<file path="config.mk">
export PLATFORM = asap7
export DESIGN_NAME = bipolar_bundler_flat
export DESIGN_NICKNAME = d
export VERILOG_FILES = /design/src/rtl/hpu_bundle_pkg.sv /design/src/rtl/bipolar_bundler_if.sv /design/src/rtl/bundle_lane.sv /design/src/rtl/bipolar_bundler.sv /design/src/flat_wrapper.sv
export SDC_FILE = /design/constraint.sdc
export NUM_CORES = 2
export LEC_CHECK = 0
export BUFFER_PORTS_ARGS = -buffer_cell BUFx3_ASAP7_75t_R
export CAP_MARGIN = 20
export CORE_ASPECT_RATIO = 0.75
export CORE_MARGIN = 3
export CORE_UTILIZATION = 40
export CORNER = TC
export DETAILED_ROUTE_END_ITERATION = 16
export PLACE_DENSITY_LB_ADDON = 0.3
export SYNTH_ARGS = -nofsm -noshare
export SYNTH_HDL_FRONTEND = slang
export SYNTH_HIERARCHICAL = 1
export SYNTH_MINIMUM_KEEP_SIZE = 0
export SYNTH_SLANG_ARGS = --single-unit
</file>
<file path="constraint.sdc">
# times in ps, capacitances in fF
create_clock -name clk -period 702 [get_ports clk]
set_input_delay 35.1 -clock clk [delete_from_list [all_inputs] [get_ports clk]]
set_output_delay 35.1 -clock clk [all_outputs]
set_load 1 [all_outputs]
</file>
<file path="src/rtl/hpu_bundle_pkg.sv">
// Shared types and constants for the bipolar bundler: FSM states, lane
// contribution literals, saturation bound and the tie-break LFSR.
package hpu_bundle_pkg;

    typedef enum logic [1:0] {
        IDLE,
        ACC,
        DONE
    } state_t;

    localparam logic signed [1:0] POS_ONE = 2'sb01;
    localparam logic signed [1:0] NEG_ONE = 2'sb11;
    localparam logic signed [1:0] ZERO    = 2'sb00;

    localparam logic [15:0] LFSR_POLY = 16'hB400;
    localparam logic [15:0] LFSR_SEED = 16'hACE1;

    // Symmetric clamp keeps +max and -max equidistant from zero.
    function automatic int acc_max(input int cnt_w);
        return (1 << (cnt_w - 1)) - 1;
    endfunction

    function automatic logic [15:0] lfsr_step(input logic [15:0] s);
        return s[0] ? ((s >> 1) ^ LFSR_POLY) : (s >> 1);
    endfunction

endpackage

</file>
<file path="src/rtl/bipolar_bundler_if.sv">
// Beat input and bundled-result output bus of the bipolar bundler.
interface bipolar_bundler_if #(
    parameter int LANES  = 32,
    parameter int BEAT_W = 16
);
    logic              start;
    logic              in_valid;
    logic              in_ready;
    logic              in_store;
    logic [LANES-1:0]  in_bits;
    logic              in_last;
    logic              out_valid;
    logic              out_ready;
    logic [LANES-1:0]  out_bits;
    logic [BEAT_W-1:0] out_beats;
    logic              out_sat;

    modport master (
        output start, in_valid, in_store, in_bits, in_last, out_ready,
        input  in_ready, out_valid, out_bits, out_beats, out_sat
    );

    modport slave (
        input  start, in_valid, in_store, in_bits, in_last, out_ready,
        output in_ready, out_valid, out_bits, out_beats, out_sat
    );
endinterface

</file>
<file path="src/rtl/bundle_lane.sv">
// One saturating signed accumulator lane; sign/zero/sat describe the value
// being loaded this cycle so the top can capture the final beat's result.
module bundle_lane
    import hpu_bundle_pkg::*;
#(
    parameter int CNT_W = 8
) (
    input  logic clk,
    input  logic rst,
    input  logic clr,
    input  logic en,
    input  logic store,
    input  logic hv_bit,
    output logic sign,
    output logic zero,
    output logic sat
);
    localparam logic signed [CNT_W:0] MAX = (CNT_W + 1)'(acc_max(CNT_W));
    localparam logic signed [CNT_W:0] MIN = -MAX;

    logic signed [CNT_W-1:0] acc_q;
    logic signed [CNT_W-1:0] acc_d;
    logic signed [1:0]       contrib;
    logic signed [CNT_W:0]   contrib_ext;
    logic signed [CNT_W:0]   acc_ext;
    logic signed [CNT_W:0]   sum;
    logic                    sat_q;
    logic                    clamp;

    // One guard bit lets the clamp see an overflow before it wraps.
    always_comb begin
        contrib     = !store ? ZERO : (hv_bit ? NEG_ONE : POS_ONE);
        contrib_ext = {{(CNT_W - 1){contrib[1]}}, contrib};
        acc_ext     = {acc_q[CNT_W-1], acc_q};
        sum         = acc_ext + contrib_ext;
        clamp       = 1'b0;
        acc_d       = acc_q;
        if (clr) begin
            acc_d = '0;
        end else if (en) begin
            if (sum > MAX) begin
                acc_d = MAX[CNT_W-1:0];
                clamp = 1'b1;
            end else if (sum < MIN) begin
                acc_d = MIN[CNT_W-1:0];
                clamp = 1'b1;
            end else begin
                acc_d = sum[CNT_W-1:0];
            end
        end
    end

    assign sign = acc_d[CNT_W-1];
    assign zero = (acc_d == '0);
    assign sat  = !clr && (sat_q || clamp);

    always_ff @(posedge clk or posedge rst) begin
        if (rst) begin
            acc_q <= '0;
            sat_q <= 1'b0;
        end else begin
            acc_q <= acc_d;
            sat_q <= sat;
        end
    end
endmodule

</file>
<file path="src/rtl/bipolar_bundler.sv">
// Multi-lane HDC bundler: accumulates bipolar beats per lane and emits the sign
// hypervector. Define BUNDLE_TIEBREAK_EN to break zero-sum ties with an LFSR.
module bipolar_bundler
    import hpu_bundle_pkg::*;
#(
    parameter int LANES  = 32,
    parameter int CNT_W  = 8,
    parameter int BEAT_W = 16
) (
    input logic              clk,
    input logic              rst,
    bipolar_bundler_if.slave bus
);
    state_t            state;
    logic              in_ready_q;
    logic              out_valid_q;
    logic              out_sat_q;
    logic [LANES-1:0]  out_bits_q;
    logic [LANES-1:0]  result_bits;
    logic [LANES-1:0]  tie_bits;
    logic [LANES-1:0]  lane_sign;
    logic [LANES-1:0]  lane_zero;
    logic [LANES-1:0]  lane_sat;
    logic [BEAT_W-1:0] beat_cnt;
    logic [BEAT_W-1:0] beat_cnt_next;
    logic [BEAT_W-1:0] out_beats_q;
    logic              clr;
    logic              beat;

    assign clr           = (state == IDLE) && bus.start;
    assign beat          = (state == ACC) && bus.in_valid;
    assign beat_cnt_next = (&beat_cnt) ? beat_cnt : beat_cnt + 1'b1;

    for (genvar i = 0; i < LANES; i++) begin : g_lane
        bundle_lane #(.CNT_W(CNT_W)) u_lane (
            .clk    (clk),
            .rst    (rst),
            .clr    (clr),
            .en     (beat),
            .store  (bus.in_store),
            .hv_bit (bus.in_bits[i]),
            .sign   (lane_sign[i]),
            .zero   (lane_zero[i]),
            .sat    (lane_sat[i])
        );
    end

`ifdef BUNDLE_TIEBREAK_EN
    logic [15:0] lfsr_q;
    logic [15:0] lfsr_next;

    assign lfsr_next = lfsr_step(lfsr_q);

    // Ties use the value the LFSR moves to on the DONE-entry edge.
    always_ff @(posedge clk or posedge rst) begin
        if (rst) begin
            lfsr_q <= LFSR_SEED;
        end else if (beat && bus.in_last) begin
            lfsr_q <= lfsr_next;
        end
    end

    for (genvar i = 0; i < LANES; i++) begin : g_tie
        assign tie_bits[i] = lfsr_next[i % 16];
    end
`else
    assign tie_bits = '0;
`endif

    assign result_bits = (lane_zero & tie_bits) | (~lane_zero & lane_sign);

    always_ff @(posedge clk or posedge rst) begin
        if (rst) begin
            state       <= IDLE;
            in_ready_q  <= 1'b0;
            out_valid_q <= 1'b0;
            out_bits_q  <= '0;
            out_beats_q <= '0;
            out_sat_q   <= 1'b0;
            beat_cnt    <= '0;
        end else begin
            case (state)
                IDLE: begin
                    if (bus.start) begin
                        state      <= ACC;
                        in_ready_q <= 1'b1;
                        beat_cnt   <= '0;
                        out_sat_q  <= 1'b0;
                    end
                end
                ACC: begin
                    if (beat) begin
                        beat_cnt <= beat_cnt_next;
                        if (bus.in_last) begin
                            state       <= DONE;
                            in_ready_q  <= 1'b0;
                            out_valid_q <= 1'b1;
                            out_bits_q  <= result_bits;
                            out_beats_q <= beat_cnt_next;
                            out_sat_q   <= |lane_sat;
                        end
                    end
                end
                DONE: begin
                    if (bus.out_ready) begin
                        state       <= IDLE;
                        out_valid_q <= 1'b0;
                    end
                end
                default: state <= IDLE;
            endcase
        end
    end

    assign bus.in_ready  = in_ready_q;
    assign bus.out_valid = out_valid_q;
    assign bus.out_bits  = out_bits_q;
    assign bus.out_beats = out_beats_q;
    assign bus.out_sat   = out_sat_q;
endmodule

</file>
<file path="src/flat_wrapper.sv">
// flat-port wrapper written by rule: the top's interface ports become plain ports
module bipolar_bundler_flat import hpu_bundle_pkg::*;
#(
    parameter int LANES  = 32,
    parameter int CNT_W  = 8,
    parameter int BEAT_W = 16
)
  (clk, rst, bus_start, bus_in_valid, bus_in_store, bus_in_bits, bus_in_last, bus_out_ready, bus_in_ready, bus_out_valid, bus_out_bits, bus_out_beats, bus_out_sat);
  bipolar_bundler_if #(.LANES(LANES), .BEAT_W(BEAT_W)) bus_i ();
  input logic clk;
  input logic rst;
  input wire logic [$bits(bus_i.start)-1:0] bus_start;
  input wire logic [$bits(bus_i.in_valid)-1:0] bus_in_valid;
  input wire logic [$bits(bus_i.in_store)-1:0] bus_in_store;
  input wire logic [$bits(bus_i.in_bits)-1:0] bus_in_bits;
  input wire logic [$bits(bus_i.in_last)-1:0] bus_in_last;
  input wire logic [$bits(bus_i.out_ready)-1:0] bus_out_ready;
  output wire logic [$bits(bus_i.in_ready)-1:0] bus_in_ready;
  output wire logic [$bits(bus_i.out_valid)-1:0] bus_out_valid;
  output wire logic [$bits(bus_i.out_bits)-1:0] bus_out_bits;
  output wire logic [$bits(bus_i.out_beats)-1:0] bus_out_beats;
  output wire logic [$bits(bus_i.out_sat)-1:0] bus_out_sat;
  assign bus_i.start = bus_start;
  assign bus_i.in_valid = bus_in_valid;
  assign bus_i.in_store = bus_in_store;
  assign bus_i.in_bits = bus_in_bits;
  assign bus_i.in_last = bus_in_last;
  assign bus_i.out_ready = bus_out_ready;
  assign bus_in_ready = bus_i.in_ready;
  assign bus_out_valid = bus_i.out_valid;
  assign bus_out_bits = bus_i.out_bits;
  assign bus_out_beats = bus_i.out_beats;
  assign bus_out_sat = bus_i.out_sat;
  bipolar_bundler #(.LANES(LANES), .CNT_W(CNT_W), .BEAT_W(BEAT_W)) u_core (.clk(clk), .rst(rst), .bus(bus_i));
endmodule
</file>
==> impl_metrics.csv <==
group,metric,value,unit
worst_setup_path,worst_setup_ep_type,"flop",
worst_setup_path,timing.critical_path.max_delay_family,"simple AND/OR/NAND/NOR gates",
sta,final.setup_skew,9.25,ps
sta,rsz0062_at_grt,"no",
finish,area.growth.synth_to_final,3.88,%
placed_design,portBuffers,89,
placed_design,post_dp_hpwl,8300,um
global_routing,first_global_vias,31900,
worst_setup_path,timing.critical_path.from_type,"flop",
sta,finalSetupViolations,0,
finish,antenna_cells,0,
sta,max_clock_freq,1530,MHz
logic_synthesis,syn_avg_cell_area,0.123,um^2
detailed_routing,detailedRoute.firstIterationViolations,1037,
worst_setup_path,crit_path_max_incr_delay,116,ps
logic_synthesis,syn-cell-area,496,um^2
pwr,total_power,0.00508,W
detailed_routing,detail_route.vias_per_cell,8.19,
finish,most_common_cell_after_layout_fill_and_taps_aside,"INVx1_ASAP7_75t_R",
pwr,cellLeakagePower,356,nW
cts,clock_sink_count,357,
sta,timing.final.hold_violations,0,
finish,final_util,42.0,%
sta,final.min_clock_period,652,ps
floorplanning,die_area,1700,um^2
cts,cts_tree,"done",
worst_hold_path,timing.hold.worst_endpoint,"u_core/beat_cnt[13]",
sta,worst_pin_slew,208,ps
run_status,outcome,"complete, no violations",
finish,layout-drive-gt1-share,28.2,%
finish,mostFrequentLayoutCells,"642 x INVx1_ASAP7_75t_R, 357 x DFFASRHQNx1_ASAP7_75t_R, 357 x TIEHIx1_ASAP7_75t_R, 300 x AO21x1_ASAP7_75t_R, 230 x OA21x2_ASAP7_75t_R",
detailed_routing,wl_per_cell,2.45,um
global_routing,grt_remaining_overflow,0,
pwr,power.density,9850,nW/um^2
detailed_routing,num_vias,37500,
logic_synthesis,proportion_of_synthesized_chip_area_in_sequential_cells,27.3,%
cts,clockRootBuffer,"BUFx8_ASAP7_75t_R",
worst_setup_path,r2r-end,"u_core/bus.out_sat",
job,maxCapViolCount,0,
worst_setup_path,critical-path-slowest-cell,"FAx1_ASAP7_75t_R",
worst_setup_path,flop2flop_setup_slack,50,ps
sta,setup_total_negative_slack,0,ps
floorplanning,vertical_die_dimension,36.5,um
worst_hold_path,worst_hold_path.num_cells,4,
global_routing,global_route_wire_length_before_repair,17200,um
detailed_routing,routed_wl,11200,um
worst_hold_path,hold_class,"in2reg",
worst_hold_path,holdCritStartpoint,"bus_in_valid",
cts,cts_setup_buffers,0,
floorplanning,ioPinCount,90,
logic_synthesis,ys_types,42,
sta,layout_worst_path_cycle_share,92.9,%
cts,h-tree-depth,1,
worst_setup_path,critical_path.most_common_cell,"OR4x1_ASAP7_75t_R",
detailed_routing,first_pass_iters,4,
finish,final_nets,4381,
global_routing,grt_usage,7.52,%
logic_synthesis,netlist_instances,4037,
cts,cts_max_path_buffers,3,
floorplanning,floorplan.rows,112,
logic_synthesis,synth_seq_cells,357,
worst_setup_path,r2r_cells,13,
sta,report.final.slew_viol_count,0,
global_routing,maximum_number_of_pins_on_one_net_before_global_route_repair,72,
pwr,vdd_drop_max,2810,uV
worst_setup_path,r2r-start,"u_core/g_lane[6].u_lane/acc_q[2]",
worst_setup_path,crit_required,791,ps
worst_setup_path,critPathMaxFanout,10,
sta,post-route-worst-setup-slack,50.1,ps
detailed_routing,drc,0,
worst_setup_path,worstPathBufferInverterCount,0,
floorplanning,starting_density_of_the_core,40.4,%
placed_design,post-place-ws,45.4,ps
worst_setup_path,timing.critical_path.cells,"OR2x2 > AO21x1 > OR4x1 > AOI221x1 > FAx1 > NAND2x1 > OA211x2 > OA21x2 > NOR2x1 > OR4x1 > OR5x1 > OR4x1 > AO32x1",
floorplanning,core,1230,um^2
cts,tritoncts.num_buffers,23,
placed_design,gp_congestion,0.599,
cts,clock_latency_late_sink,97,ps
floorplanning,dieWidth,46.7,um
logic_synthesis,yosys_warnings,65,
worst_setup_path,arrival_time_of_data_at_the_critical_path_endpoint,741,ps
worst_setup_path,critical_path_class,"reg2reg",
cts,clk_pin_slew,17,ps
detailed_routing,ant_nets,0,
sta,worst_slew_margin_rel,34.9,%
area by class of cell:
class	instances	area [um^2]
timing repair buffer	168	15.5
inverter	645	28.4
tap	281	8.19
clock buffer	32	8.56
clock inverter	9	1.08
tie	357	15.6
fill	6189	713
sequential	357	135
multi-input combinational	2726	303
repair_timing:
item	CTS	global route
hold buffers	10	0
gates resized for setup	0	0
hold endpoints to repair	9	0
sequential cells by signal, summed over array words and instances, names as in the netlist:
name                        flops
u_core/beat_cnt                16
u_core/bus.out_beats           16
u_core/bus.out_bits            32
u_core/bus.out_sat              1
u_core/g_lane.u_lane/sat_q     32
u_core/bus.in_ready             1
u_core/bus.out_valid            1
u_core/state                    2
u_core/g_lane.u_lane/acc_q    256
tightest hold or removal path, stage by stage:
cell and delay, ps:
BUFx2_ASAP7_75t_R 15, BUFx3_ASAP7_75t_R 19, BUFx2_ASAP7_75t_R 25, AO32x1_ASAP7_75t_R 25
metrics by stage:
| stage | cell area, um^2 | hold slack [ps] | cells |
|---|---|---|---|
| 3_5_place_dp | 505 | 57.3 | 4524 |
| 6_report | 515 | 7.78 | 4575 |
| 5_1_grt | 515 | 2.33 | 4575 |
| 4_1_cts | 515 | 0.735 | 4575 |
| 3_3_place_gp | 505 | 57.0 | 4524 |
| 2_1_floorplan | 510 | 32.7 | 4361 |
synth_stat cells:
cell	count	share of area [%]
AND2x2_ASAP7_75t_R	198	3.5
AND2x4_ASAP7_75t_R	1	0.029
AND3x1_ASAP7_75t_R	68	1.2
AND3x2_ASAP7_75t_R	32	0.66
AND4x1_ASAP7_75t_R	129	2.7
AND4x2_ASAP7_75t_R	32	0.75
AND5x1_ASAP7_75t_R	64	1.5
AO211x2_ASAP7_75t_R	32	1.5
AO21x1_ASAP7_75t_R	300	5.3
AO221x1_ASAP7_75t_R	38	1.1
AO31x2_ASAP7_75t_R	1	0.047
AO32x1_ASAP7_75t_R	43	1.0
AOI211x1_ASAP7_75t_R	33	1.2
AOI21x1_ASAP7_75t_R	134	3.2
AOI221x1_ASAP7_75t_R	32	1.3
AOI22x1_ASAP7_75t_R	3	0.088
BUFx2_ASAP7_75t_R	109	1.6
BUFx3_ASAP7_75t_R	67	1.2
BUFx6f_ASAP7_75t_R	100	2.9
DFFASRHQNx1_ASAP7_75t_R	357	27
FAx1_ASAP7_75t_R	64	2.6
INVx1_ASAP7_75t_R	644	5.7
INVx2_ASAP7_75t_R	1	0.012
NAND2x1_ASAP7_75t_R	169	3.0
NAND2x2_ASAP7_75t_R	32	0.94
NAND3x1_ASAP7_75t_R	1	0.032
NOR2x1_ASAP7_75t_R	197	3.5
NOR3x1_ASAP7_75t_R	33	1.1
OA211x2_ASAP7_75t_R	169	4.0
OA21x2_ASAP7_75t_R	230	4.7
OA22x2_ASAP7_75t_R	2	0.059
OA31x2_ASAP7_75t_R	1	0.044
OAI21x1_ASAP7_75t_R	5	0.12
OAI22x1_ASAP7_75t_R	2	0.059
OR2x2_ASAP7_75t_R	102	1.8
OR3x1_ASAP7_75t_R	171	3.0
OR4x1_ASAP7_75t_R	108	2.2
OR5x1_ASAP7_75t_R	101	2.4
TIEHIx1_ASAP7_75t_R	33	0.29
XNOR2x1_ASAP7_75t_R	32	1.1
XNOR2x2_ASAP7_75t_R	102	3.3
XOR2x2_ASAP7_75t_R	65	2.1
layer usage:
| metal | wire [um] | up-vias | share of wire, % | GRT usage, % |
|---|---|---|---|---|
| M1 | - | 14000 | - | - |
| M2 | 4720 | 21200 | 42 | 20.0 |
| M3 | 5250 | 2218 | 47 | 14.3 |
| M4 | 1040 | 139 | 9.2 | 1.34 |
| M5 | 195 | 0 | 1.7 | 0.846 |
| M6 | 0 | 0 | 0 | 0 |
| M7 | 0 | - | 0 | 0 |
cells by family after synthesis:
logic type / share of synthesized area (%)
AO/OA/AOI/OAI: 23.7
XOR/XNOR: 6.53
adder cells (fa/ha/maj): 2.63
buffers and inverters: 11.4
flip-flops: 27.3
other: 0.291
AND/OR/NAND/NOR: 28.2
worst max-delay path by stage:
stage	from	end	cells past startpoint
floorplan	u_core/g_lane[4].u_lane/acc_q[2]	u_core/bus.out_sat	14
global placement	bus_in_store	u_core/bus.out_sat	15
detailed placement	bus_in_store	u_core/bus.out_sat	15
CTS	u_core/g_lane[6].u_lane/acc_q[2]	u_core/bus.out_sat	13
global route	u_core/g_lane[6].u_lane/acc_q[2]	u_core/bus.out_sat	13
finish	u_core/g_lane[6].u_lane/acc_q[2]	u_core/bus.out_sat	13
power by group:
group | switching (W) | leakage, nW | internal, W
clock network | 0.000235 | 14.3 | 0.000262
logic | 0.00160 | 284 | 0.00163
registers | 0.000442 | 57.4 | 0.000905
total | 0.00228 | 356 | 0.00280
(Power assumes the default switching activity.)
